File: src/rtl/rx_buffer_pkg.sv
// rtl/rx_buffer_pkg.sv - shared constants and FSM state type for the RX slot buffer writer
package rx_buffer_pkg;
    localparam int rx_buffer_els_gp = 2048;
    localparam int rx_size_width_gp = 16;

    typedef enum logic [1:0] {
        e_idle,
        e_recv,
        e_commit,
        e_drop
    } rx_writer_state_e;
endpackage

File: src/rtl/rx_byte_packer.sv
// rtl/rx_byte_packer.sv - packs bytes into lanes of a word; reports when the word is complete
module rx_byte_packer #(
    parameter int data_width_p = 64,
    localparam int lanes_lp = data_width_p / 8,
    localparam int lane_width_lp = $clog2(lanes_lp)
) (
    input  logic                     clk_i,
    input  logic                     reset_i,
    input  logic                     byte_v_i,
    input  logic [7:0]               byte_i,
    input  logic [lane_width_lp-1:0] lane_i,
    input  logic                     flush_i,
    input  logic                     clear_i,
    output logic [data_width_p-1:0]  word_o,
    output logic                     word_complete_o
);
    logic [data_width_p-1:0] pack_q, pack_d;
    logic [data_width_p-1:0] placed;

    always_comb begin
        placed          = data_width_p'(byte_i) << {lane_i, 3'b000};
        word_o          = pack_q | (byte_v_i ? placed : '0);
        word_complete_o = byte_v_i &
                          ((lane_i == lane_width_lp'(lanes_lp - 1)) | flush_i);
        // Clearing after every emitted word keeps unused lanes of a short final word at zero
        pack_d          = (clear_i | word_complete_o) ? '0 : word_o;
    end

    always_ff @(posedge clk_i or posedge reset_i) begin
        if (reset_i) begin
            pack_q <= '0;
        end else begin
            pack_q <= pack_d;
        end
    end
endmodule

File: src/rtl/rx_buffer_writer.sv
// rtl/rx_buffer_writer.sv - packs the MAC RX byte stream into slot words, sizes and commits good frames
module rx_buffer_writer
    import rx_buffer_pkg::*;
#(
    parameter int data_width_p = 64,
    parameter int els_p        = rx_buffer_els_gp,
    parameter int cnt_width_p  = 16,
    localparam int addr_width_lp = $clog2(els_p),
    localparam int bcnt_width_lp = $clog2(els_p) + 1,
    localparam int lanes_lp      = data_width_p / 8,
    localparam int lane_width_lp = $clog2(lanes_lp)
) (
    input  logic                        clk_i,
    input  logic                        reset_i,
    input  logic                        rx_v_i,
    input  logic [7:0]                  rx_data_i,
    input  logic                        rx_last_i,
    input  logic                        rx_error_i,
    output logic                        buf_write_v_o,
    output logic [addr_width_lp-1:0]    buf_write_addr_o,
    output logic [data_width_p-1:0]     buf_write_data_o,
    output logic                        buf_write_size_v_o,
    output logic [rx_size_width_gp-1:0] buf_write_size_o,
    output logic                        buf_slot_v_o,
    input  logic                        buf_slot_ready_and_i,
    output logic [cnt_width_p-1:0]      frames_ok_o,
    output logic [cnt_width_p-1:0]      frames_drop_o
);
    rx_writer_state_e state_q, state_d;
    logic [bcnt_width_lp-1:0]    byte_cnt_q, byte_cnt_d;
    logic                        wr_v_q, wr_v_d;
    logic [addr_width_lp-1:0]    wr_addr_q, wr_addr_d;
    logic [data_width_p-1:0]     wr_data_q, wr_data_d;
    logic                        size_v_q, size_v_d;
    logic [rx_size_width_gp-1:0] size_q, size_d;
    logic                        slot_v_q, slot_v_d;
    logic [cnt_width_p-1:0]      ok_q, ok_d;
    logic [cnt_width_p-1:0]      drop_q, drop_d;

    logic                        pk_v, pk_flush, pk_clear, pk_complete;
    logic [data_width_p-1:0]     pk_word;

    rx_byte_packer #(.data_width_p(data_width_p)) u_packer (
        .clk_i           (clk_i),
        .reset_i         (reset_i),
        .byte_v_i        (pk_v),
        .byte_i          (rx_data_i),
        .lane_i          (byte_cnt_q[lane_width_lp-1:0]),
        .flush_i         (pk_flush),
        .clear_i         (pk_clear),
        .word_o          (pk_word),
        .word_complete_o (pk_complete)
    );

    always_comb begin
        state_d    = state_q;
        byte_cnt_d = byte_cnt_q;
        wr_v_d     = 1'b0;
        wr_addr_d  = wr_addr_q;
        wr_data_d  = wr_data_q;
        size_v_d   = 1'b0;
        size_d     = size_q;
        slot_v_d   = 1'b0;
        ok_d       = ok_q;
        drop_d     = drop_q;
        pk_v       = 1'b0;
        pk_flush   = 1'b0;
        pk_clear   = 1'b0;

        case (state_q)
            e_idle, e_recv: begin
                // byte_cnt_q is always 0 in idle, so a frame's first byte shares the receive path
                if (rx_v_i && (state_q == e_recv || buf_slot_ready_and_i)) begin
                    if (rx_error_i || byte_cnt_q == bcnt_width_lp'(els_p)) begin
                        pk_clear   = 1'b1;
                        byte_cnt_d = '0;
                        if (rx_last_i) begin
                            drop_d  = drop_q + 1'b1;
                            state_d = e_idle;
                        end else begin
                            state_d = e_drop;
                        end
                    end else begin
                        pk_v     = 1'b1;
                        pk_flush = rx_last_i;
                        if (pk_complete) begin
                            wr_v_d    = 1'b1;
                            wr_addr_d = byte_cnt_q[addr_width_lp-1:0] &
                                        ~addr_width_lp'(lanes_lp - 1);
                            wr_data_d = pk_word;
                        end
                        if (rx_last_i) begin
                            size_v_d   = 1'b1;
                            size_d     = rx_size_width_gp'(byte_cnt_q) + 1'b1;
                            byte_cnt_d = '0;
                            state_d    = e_commit;
                        end else begin
                            byte_cnt_d = byte_cnt_q + 1'b1;
                            state_d    = e_recv;
                        end
                    end
                end else if (rx_v_i) begin
                    if (rx_last_i) begin
                        drop_d = drop_q + 1'b1;
                    end else begin
                        state_d = e_drop;
                    end
                end
            end
            e_commit: begin
                slot_v_d = 1'b1;
                ok_d     = ok_q + 1'b1;
                state_d  = e_idle;
                // A byte here breaks the interframe gap; that frame is discarded
                if (rx_v_i) begin
                    if (rx_last_i) begin
                        drop_d = drop_q + 1'b1;
                    end else begin
                        state_d = e_drop;
                    end
                end
            end
            e_drop: begin
                if (rx_v_i && rx_last_i) begin
                    drop_d  = drop_q + 1'b1;
                    state_d = e_idle;
                end
            end
            default: state_d = e_idle;
        endcase
    end

    always_ff @(posedge clk_i or posedge reset_i) begin
        if (reset_i) begin
            state_q    <= e_idle;
            byte_cnt_q <= '0;
            wr_v_q     <= 1'b0;
            wr_addr_q  <= '0;
            wr_data_q  <= '0;
            size_v_q   <= 1'b0;
            size_q     <= '0;
            slot_v_q   <= 1'b0;
            ok_q       <= '0;
            drop_q     <= '0;
        end else begin
            state_q    <= state_d;
            byte_cnt_q <= byte_cnt_d;
            wr_v_q     <= wr_v_d;
            wr_addr_q  <= wr_addr_d;
            wr_data_q  <= wr_data_d;
            size_v_q   <= size_v_d;
            size_q     <= size_d;
            slot_v_q   <= slot_v_d;
            ok_q       <= ok_d;
            drop_q     <= drop_d;
        end
    end

    assign buf_write_v_o      = wr_v_q;
    assign buf_write_addr_o   = wr_addr_q;
    assign buf_write_data_o   = wr_data_q;
    assign buf_write_size_v_o = size_v_q;
    assign buf_write_size_o   = size_q;
    assign buf_slot_v_o       = slot_v_q;
    assign frames_ok_o        = ok_q;
    assign frames_drop_o      = drop_q;
endmodule

File: config.mk
export PLATFORM = asap7
export DESIGN_NAME = rx_buffer_writer
export DESIGN_NICKNAME = d
export VERILOG_FILES = /design/src/rtl/rx_buffer_pkg.sv /design/src/rtl/rx_byte_packer.sv /design/src/rtl/rx_buffer_writer.sv
export SDC_FILE = /design/constraint.sdc
export NUM_CORES = 1
export LEC_CHECK = 0
export BUFFER_PORTS_ARGS = -buffer_cell BUFx3_ASAP7_75t_R
export CAP_MARGIN = 20
export CORE_MARGIN = 1
export CORE_UTILIZATION = 40
export CORNER = TC
export CTS_CLUSTER_DIAMETER = 8
export DETAILED_ROUTE_END_ITERATION = 7
export PLACE_DENSITY = 0.72
export SLEW_MARGIN = 5
export SYNTH_ARGS = -nofsm -noshare
export SYNTH_HDL_FRONTEND = slang
export SYNTH_SLANG_ARGS = --single-unit
File: constraint.sdc
# times in ps, capacitances in fF
create_clock -name clk_i -period 1027 [get_ports clk_i]
set_input_delay 51.35 -clock clk_i [delete_from_list [all_inputs] [get_ports clk_i]]
set_output_delay 51.35 -clock clk_i [all_outputs]
set_load 2 [all_outputs]
==> impl_metrics.toml, run 1 <==
[yosys]
ys_ff_latch = 198
synth_area_leaders = "DFFASRHQNx1 (56%), OA21x2 (6.2%), AOI21x1 (5.5%)"
yosys.area.top_type = "DFFASRHQNx1"
syn-cell-area_sq_um = 135
avgSynthCellArea_sq_um = 0.156
syn-instance-count = 863
ys_types = 34
synth_top_area_share_pct = 55.7
ys_seq_area_share_pct = 55.7
ys_warn_count = 1

[setup_path]
worstSetupPathType = "register to register"
crit_cells = 8
critical_path.endpoint_type = "register"
critPathBufInv = 3
r2r-end = "buf_write_addr_o[7]"
arrival_ps = 639
cp-start-kind = "register"
cp_cell_sequence = "AND4x1 -> AND5x2 -> OR3x2 -> BUFx3 -> AND2x4 -> INVx4 -> BUFx24 -> OA21x2"
path_max_fanout = 80
r2r_cells = 8
cpMaxStageDelayCell = "DFFASRHQNx1"
r2r-start = "byte_cnt_q[2]"
reg2reg_slack_ps = 466
slowest_delay_ps = 119
cp.required_ps = 1105
cp_top_family = "simple AND/OR/NAND/NOR gates"

[grt]
busiest_layer = "M2"
groute.usage.overall_pct = 7.95
grt_overflow = 0
first_global_vias = 8046
grt_util_m3_pct = 16.0
m2_usage_pct = 18.4
grt_max_degree = 139
grt_util_m4_pct = 3.03
grt_pass1_wl_um = 4240

[route]
drcViolationCount = 0
first_iter_violations = 247
firstDrtPassIters = 4
wire_per_inst_um = 2.01
dr_wl_m4_um = 256
wl_m2_um = 1010
ant_nets = 0
routed_wl_um = 2670
vias_per_cell = 6.56
dr_wl_m3_um = 1340
vias = 8712

[cts]
cts_tree = "done"
cts_sinks = 198
clk_latency_ps = 88
clkTransAtPathRegs_ps = 19
cts_root_buf = "BUFx4"
postCtsSetupBuffers = 0
cts_buffers = 17
ctsHtreeMaxLevel = 4
ctsLongestPathBuffers = 2
ctsResizeCount = 0

[power]
seqPwrFrac_pct = 40.7
leakage_nw = 112
power_frac_clock_pct = 25.7
p_comb_share_pct = 33.6
peakVddDrop_uv = 1450
p_switching_mw = 0.251
cell_internal_pwr_mw = 0.450
power_density_mw_per_mm2 = 4310
p_sw_share_pct = 35.8

[timing]
period_needed_ps = 561
clock.fmax_ghz = 1.78
slew_headroom_pct = 21.1
fin_crit_sh_pct = 54.6
final-setup-viol-count = 0
fin_skew_ps = 7.43
rsz0062_at_grt = "false"
hold_ws_ps = 5.16
tightest_slew_ps = 252
fin_setup_tns_ps = 0
slew_violations = 0
hold_viol_final = 0

[placement]
gp_congestion = 0.532
numPortBuffers = 133
place_area_sq_um = 154
dpl.hpwl_um = 1870

[layout]
ff_latch_area_sq_um = 75.1
multiInputGateArea_sq_um = 47.8
syn2layout_area_growth_pct = 20.6
drive_above_1_share_pct = 27.2
n_antenna_cell = 0
fillers = 1684
fin_area_sq_um = 163
layout.nets = 1195

[run_status]
status = "finished clean"

[die]
die-area_sq_um = 414
io_pins = 140
design.core.area_sq_um = 331
initial_core_util_pct = 40.7
die-width_um = 20.4
die-height_um = 20.4
rows = 67

[run]
maxCapViolations = 0

[min_path]
hold_class = "primary input to asynchronous set/reset pin"
placed cells by master, fill, tap and decap left out, types with 6 or more instances in the layout:
cell type / instances
BUFx3: 136
AND2x2: 15
AO21x1: 21
XNOR2x2: 24
TIEHIx1: 198
DFFASRHQNx1: 198
TIELOx1: 6
OAI21x1: 23
AND3x1: 63
BUFx2: 11
INVx1: 143
AOI21x1: 64
OR5x1: 6
OA21x2: 82
OR4x1: 9
NAND2x1: 22
OR3x1: 29
NOR2x1: 71
OR2x2: 12
BUFx10: 17
AOI22x1: 8
tightest hold or removal path: cells and delay by family:
family	cells	cell delay, ps
buffers and inverters	3	77
worst max-delay path by stage:
stage / start / end
after floorplan: reset_i / buf_slot_v_o
after global placement: byte_cnt_q[2] / u_packer.pack_q[51]
after detailed placement: byte_cnt_q[2] / buf_write_addr_o[4]
after CTS: byte_cnt_q[2] / buf_write_addr_o[5]
after global routing: byte_cnt_q[2] / buf_write_addr_o[7]
final: byte_cnt_q[2] / buf_write_addr_o[7]
kinds of logic after synthesis:
kind of cell,after synthesis,synth area share (%)
flops,198,55.7
compound gates,205,16.8
other cells,2,0.0649
simple gates,234,15.7
xor+xnor,25,2.97
buf+inv,199,8.82
timing repair:
action / CTS / global route
hold buffers: 11 / 0
endpoints found under the hold margin: 65 / 0
setup endpoints to repair: 0 / 0
registers in the layout (all words and copies together), names as in the netlist:
| register | cells |
|---|---|
| buf_write_addr_o | 8 |
| buf_write_size_v_o | 1 |
| u_packer.pack_q | 64 |
| byte_cnt_q | 12 |
| state_q | 2 |
| frames_ok_o | 16 |
| frames_drop_o | 16 |
| buf_write_size_o | 13 |
| buf_slot_v_o | 1 |
| buf_write_v_o | 1 |
| buf_write_data_o | 64 |
layer usage:
metal,share of wire [%],up-vias
M7,0,-
M6,0,0
M5,1.9,0
M4,9.6,80
M3,50,482
M2,38,4958
M1,-,3192
power groups by stage:
stage | Clock (mW) | Sequential [mW] | Combinational [mW]
3_3_place_gp | 0 | 0.289 | 0.234
5_1_grt | 0.188 | 0.288 | 0.249
6_report | 0.180 | 0.285 | 0.236
3_5_place_dp | 0 | 0.290 | 0.237
2_1_floorplan | 0 | 0.282 | 0.160
4_1_cts | 0.182 | 0.285 | 0.239
stage by stage:
step / cells / setup WS [ps] / total power [mW] / util (%)
final: 1328 / 466 / 0.701 / 49.1
after global placement: 1282 / 468 / 0.524 / 46.5
after global routing: 1328 / 443 / 0.726 / 49.1
after CTS: 1327 / 477 / 0.706 / 48.9
after detailed placement: 1284 / 477 / 0.527 / 46.6
after floorplan: 1065 / 433 / 0.442 / -
synth_stat cells:
library cell  number
OR4x1              9
AND4x1             3
BUFx3              7
NAND2x1           22
OR3x2              1
AND2x4             1
AO32x1             2
AOI211x1           2
AO22x2             1
INVx4              1
OR2x2             12
XOR2x2             1
OA211x2            1
OR3x1             29
INVx1            144
OAI21x1           23
XNOR2x2           24
TIEHIx1            1
DFFASRHQNx1      198
BUFx12f            7
AO211x2            1
NOR2x1            71
BUFx6f             2
AND2x2            15
AO21x1            21
OR5x1              6
AOI21x1           64
TIELOx1            1
OA21x2            82
AOI22x1            8
BUFx2             38
AND5x2             1
AND3x1            63
NOR3x1             1
cell type report:
cell class              instances  area share, %
tie cells                     204           5.49
inverters                     145           3.96
clock buffers                  18           2.20
well taps                     134           2.40
repair buffers                151           8.35
multi-input cells             464           29.4
clock inverters                14           2.03
flip-flops and latches        198           46.2
No activity file was read; power rests on OpenSTA's default activity.
==> run 2: changes to the inputs <==
ABC_AREA = 1   (was default)
PLACE_DENSITY = 0.71   (was 0.72)
clock period = 550 ps   (was 1027 ps; I/O delays follow)
==> run 2 against run 1 <==
- combinational power increased by 140%
- area after synthesis increased by 14%
- register-to-register slack got worse by 340 ps
- worst hold slack got worse by 3.2 ps
- cell count increased by 16%
- synthesized cell count increased by 22%
- power increased by 98%
- flip-flop and latch count unchanged
- critical path type unchanged
- largest power group is now combinational cells
==> impl_metrics.toml, run 2 <==
[route]
routed_wl_um = 3180
wire_per_inst_um = 2.07
vias_per_cell = 6.60
first_iter_violations = 189
drcViolationCount = 0
ant_nets = 0
firstDrtPassIters = 4
vias = 10100

[cts]
cts_tree = "done"
cts_root_buf = "BUFx4"
clk_latency_ps = 87
ctsLongestPathBuffers = 2
cts_buffers = 17
clkTransAtPathRegs_ps = 19
postCtsSetupBuffers = 0
ctsHtreeMaxLevel = 4
cts_sinks = 198

[layout]
layout_commonest_cell = "INVx1"
layout.nets = 1393
final_util_pct = 47.4
syn2layout_area_growth_pct = 17.3
fillers = 1888
n_antenna_cell = 0
drive_above_1_share_pct = 18.2
layout_common_cells = "INVx1 (212), DFFASRHQNx1 (198), TIEHIx1 (198)"

[yosys]
synthTopCellsByCount = "INVx1 (213), DFFASRHQNx1 (198), OAI21x1 (171), NOR2x1 (95), AOI21x1 (82)"
synth.most_common_cell = "INVx1"
ys_seq_area_share_pct = 48.9
synth_top_area_share_pct = 48.9
syn-cell-area_sq_um = 154
synth_area_leaders = "DFFASRHQNx1 (49%), OAI21x1 (13%), AOI21x1 (6.2%)"
ys_types = 31
ys_warn_count = 1
yosys.area.top_type = "DFFASRHQNx1"
ys_ff_latch = 198
async_flop_share_pct = 100
synthFlopType = "DFFASRHQNx1"
avgSynthCellArea_sq_um = 0.145
syn-instance-count = 1057

[timing]
clock.fmax_ghz = 2.37
final.setup.worst_slack_ps = 128
final-setup-viol-count = 0
slew_violations = 0
slew_headroom_pct = 4.66
tightest_slew_ps = 305
rsz0062_at_grt = "false"
hold_viol_final = 0
fin_setup_tns_ps = 0
fin_skew_ps = 5.49
fin_crit_sh_pct = 76.7
period_needed_ps = 422

[placement]
dp_slack_ps = 144
numPortBuffers = 133
dpl.hpwl_um = 2130
gp_congestion = 0.568

[setup_path]
r2r-start = "state_q[0]"
cp.required_ps = 627
startpoint = "state_q[0]"
critical_path.endpoint_type = "register"
cp-start-kind = "register"
r2r_cells = 9
worstSetupPathType = "register to register"
arrival_ps = 499
path_max_fanout = 77

[grt]
first_global_vias = 9323
groute.usage.overall_pct = 8.49
grt_overflow = 0
grt_pass1_wl_um = 5000
grt_max_degree = 100

[run_status]
status = "finished clean"

[die]
die-width_um = 21.6
die-area_sq_um = 466
io_pins = 140
rows = 72
die-height_um = 21.6
design.core.area_sq_um = 380
initial_core_util_pct = 40.4

[power]
power_frac_clock_pct = 23.5
p_sw_share_pct = 42.5
power_density_mw_per_mm2 = 7710
peakVddDrop_uv = 2290
p_total_mw = 1.39
p_comb_share_pct = 41.2
p_switching_mw = 0.590
leakage_nw = 131
seqPwrFrac_pct = 35.4
cell_internal_pwr_mw = 0.799

[run]
maxCapViolations = 0

[min_path]
hold_class = "primary input to asynchronous set/reset pin"
run 2: logic make-up after synthesis:
family	count (synthesis)	share of synthesized area, %
flops	198	48.9
simple gates	273	16.6
compound gates	268	20.3
other cells	2	0.0570
buf+inv	283	10.7
xor+xnor	33	3.45
run 2: cell type report:
cell class | instances | area [sq um] | share of cell area (%)
repair buffers | 165 | 14.5 | 8.06
inverters | 219 | 9.80 | 5.44
clock buffers | 17 | 3.37 | 1.87
flip-flops and latches | 198 | 75.1 | 41.7
well taps | 144 | 4.20 | 2.33
tie cells | 204 | 8.92 | 4.95
multi-input cells | 574 | 62.0 | 34.4
clock inverters | 15 | 2.29 | 1.27
run 2: worst paths after layout:
| path | slack [ps] | endpoint |
|---|---|---|
| hold / removal | 2 | buf_write_data_o[52] |
| min in group clk_i | 10 | byte_cnt_q[10] |
| hold reg to reg | 56 | buf_write_addr_o[4] |
| max in group asynchronous | 340 | state_q[1] |
| setup reg to reg | 128 | byte_cnt_q[5] |
| setup / recovery | 128 | byte_cnt_q[5] |
run 2: critical path, stage by stage (launching register included):
cell         delay (ps)
DFFASRHQNx1          71
INVx2                19
AO21x1               26
NAND2x1              21
NOR2x2               32
INVx4                35
NOR2x2               23
BUFx6f               45
NAND2x2              76
OAI22x1              25
run 2: power groups by stage:
stage	clock, mW	combinational (mW)	sequential [mW]
floorplan	0	0.448	0.489
global placement	0	0.568	0.499
detailed placement	0	0.573	0.501
CTS	0.331	0.578	0.492
global route	0.343	0.605	0.497
finish	0.326	0.572	0.491
run 2: per-stage QoR:
| step | std cells | cell area (sq um) | hold slack [ps] |
|---|---|---|---|
| floorplan | 1259 | 162 | 53.6 |
| global placement | 1486 | 173 | 56.4 |
| detailed placement | 1486 | 173 | 56.8 |
| CTS | 1535 | 180 | 3.69 |
| global route | 1536 | 180 | 5.02 |
| finish | 1536 | 180 | 1.97 |
run 2: timing repair:
action | in CTS | in global routing
hold buffers | 17 | 1
endpoints found under the setup margin | 0 | 0
endpoints found under the hold margin | 237 | 2
resized for setup | 0 | 0
run 2: per-layer routing:
metal,up-vias,global-route usage (%),routed length [um]
M7,-,0,0
M5,0,2.44,103
M6,0,0,0
M2,5734,19.5,1170
M1,3722,-,-
M4,122,2.43,302
M3,558,17.3,1610
==> run 3: changes to the inputs <==
ABC_AREA = 0   (was 1)
PLACE_DENSITY = 0.72   (was 0.71)
clock period = 406 ps   (was 550 ps; I/O delays follow)
==> run 3 against run 2 <==
- die area down 11%
- register-to-register slack lost 87 ps
- utilization rose by 2.3 points
- count of clock-buffer cells in the layout grew 1
- critical path depth shrank 2
- sequential share of layout area up 3.9 points
- wire length decreased by 11%
- clock skew up 2.0 ps
- worst hold slack gained 0.87 ps
- critical path type unchanged
- largest power group is now registers
==> impl_metrics.toml, run 3 (synthesized netlist as in run 1, its figures left out) <==
[min_path]
hp-start = "rx_data_i[2]"
hold_class = "primary input to register"
min_path_cells = 5
holdPathEnd = "u_packer.pack_q[58]"

[die]
initial_core_util_pct = 40.7
design.core.area_sq_um = 331
die-width_um = 20.4
die-height_um = 20.4
die-area_sq_um = 414
io_pins = 140
rows = 67

[layout]
layout.nets = 1228
drive_above_1_share_pct = 29.2
syn2layout_area_growth_pct = 22.2
fin_area_sq_um = 165
n_antenna_cell = 0
layout_common_cells = "DFFASRHQNx1 (198), TIEHIx1 (198), INVx1 (143), BUFx3 (143), OA21x2 (82)"

[cts]
cts_root_buf = "BUFx4"
clk_latency_ps = 89
ctsResizeCount = 0
cts_sinks = 198
ctsHtreeMaxLevel = 4
cts_tree = "done"
clkTransAtPathRegs_ps = 19
cts_buffers = 17
ctsLongestPathBuffers = 2

[setup_path]
critPathBufInv = 2
critical_path.endpoint_type = "register"
cp-start-kind = "register"
r2r-end = "buf_write_data_o[27]"
cp_cell_sequence = "AND4x1 -> AND5x2 -> OR3x2 -> AND2x4 -> INVx4 -> BUFx6f -> AOI21x1"
worstSetupPathType = "register to register"
cpMaxStageDelayCell = "DFFASRHQNx1"
r2r_cells = 7
cp.required_ps = 474
slowest_delay_ps = 78
path_max_fanout = 22
cp_top_family = "simple AND/OR/NAND/NOR gates"
arrival_ps = 433
r2r-start = "byte_cnt_q[1]"
reg2reg_slack_ps = 41

[placement]
numPortBuffers = 133
gp_congestion = 0.552
place_area_sq_um = 155
dp_slack_ps = 46.2
dpl.hpwl_um = 1930

[timing]
rsz0062_at_grt = "false"
hold_viol_final = 0
fin_crit_sh_pct = 89.8
fin_setup_tns_ps = 0
period_needed_ps = 365
fin_skew_ps = 7.52
slew_violations = 0
final.setup.worst_slack_ps = 41.2
final-setup-viol-count = 0
clock.fmax_ghz = 2.74
slew_headroom_pct = 31.2
tightest_slew_ps = 220
hold_ws_ps = 2.85

[grt]
groute.usage.overall_pct = 8.32
first_global_vias = 8173
grt_pass1_wl_um = 4380
grt_overflow = 0
grt_max_degree = 81

[power]
seqPwrFrac_pct = 40.0
peakVddDrop_uv = 2980
p_switching_mw = 0.643
p_comb_share_pct = 34.3
cell_internal_pwr_mw = 1.14
p_total_mw = 1.78
leakage_nw = 115
p_sw_share_pct = 36.0
power_frac_clock_pct = 25.7
power_density_mw_per_mm2 = 10800

[route]
vias = 9142
routed_wl_um = 2820
ant_nets = 0
vias_per_cell = 6.72
drcViolationCount = 0
firstDrtPassIters = 4
first_iter_violations = 332
wire_per_inst_um = 2.07

[run_status]
status = "finished clean"

[run]
maxCapViolations = 0
run 3: cell types whose count changed in the layout (fill, tap and decap cells not counted), sizes merged, moves of 14 or more:
cell | previous run | this run
AO21 | 7 | 21
AOI21 | 82 | 64
BUF | 182 | 202
INV | 231 | 152
NAND2 | 61 | 22
NAND3 | 16 | 0
NOR2 | 97 | 71
OA21 | 0 | 82
OAI21 | 171 | 23
OR3 | 2 | 30
XNOR2 | 0 | 24
XOR2 | 33 | 1
run 3: cell type report:
cell class	count	area [sq um]
repair buffers	184	15.9
clock buffers	18	3.54
tie cells	204	8.92
fillers	1666	166
clock inverters	14	3.15
well taps	134	3.91
multi-input cells	464	47.8
flip-flops and latches	198	75.1
inverters	145	6.44
run 3: worst max path at each step:
| stage | slack [ps] | start | to | cells past startpoint |
|---|---|---|---|---|
| 2_1_floorplan | 82 | byte_cnt_q[8] | buf_write_addr_o[8] | 9 |
| 3_3_place_gp | 53 | byte_cnt_q[1] | buf_write_data_o[0] | 7 |
| 3_5_place_dp | 46 | byte_cnt_q[1] | buf_write_data_o[11] | 7 |
| 4_1_cts | 47 | byte_cnt_q[1] | buf_write_data_o[11] | 7 |
| 5_1_grt | 33 | byte_cnt_q[6] | buf_write_data_o[27] | 7 |
| 6_report | 41 | byte_cnt_q[1] | buf_write_data_o[27] | 7 |
run 3: power by group through the flow:
stage                     Clock [mW]  Combinational (mW)  Sequential [mW]
after floorplan                    0               0.404            0.711
after global placement             0               0.608            0.725
after detailed placement           0               0.612            0.726
after CTS                      0.463               0.620            0.715
after global routing           0.481               0.647            0.723
final                          0.458               0.612            0.714
run 3: layer usage:
layer	wire, um	vias up	share of wire [%]	GRT usage (%)
M7	0	-	0	0
M6	0	0	0	0
M5	67	0	2.4	1.68
M4	352	86	12	3.28
M3	1360	631	48	15.9
M2	1050	5167	37	20.2
M1	-	3258	-	-
run 3: repair_timing:
item                                    in CTS  in global routing
setup buffers                                0                  0
endpoints found under the setup margin       0                  0
hold endpoints to repair                   196                  0
hold buffers                                36                  0
run 3: worst register-to-register path, delay by kind of cell (launching register included):
kind | cells | stage delay, ps
DFF | 1 | 78
and+or+nand+nor | 4 | 162
buffers and inverters | 2 | 85
AOI/OAI and AO/OA | 1 | 21
run 3: metrics by stage:
stage,util [%],cells
floorplan,-,1065
global placement,46.9,1293
detailed placement,46.9,1293
CTS,49.7,1361
global route,49.7,1361
finish,49.7,1361
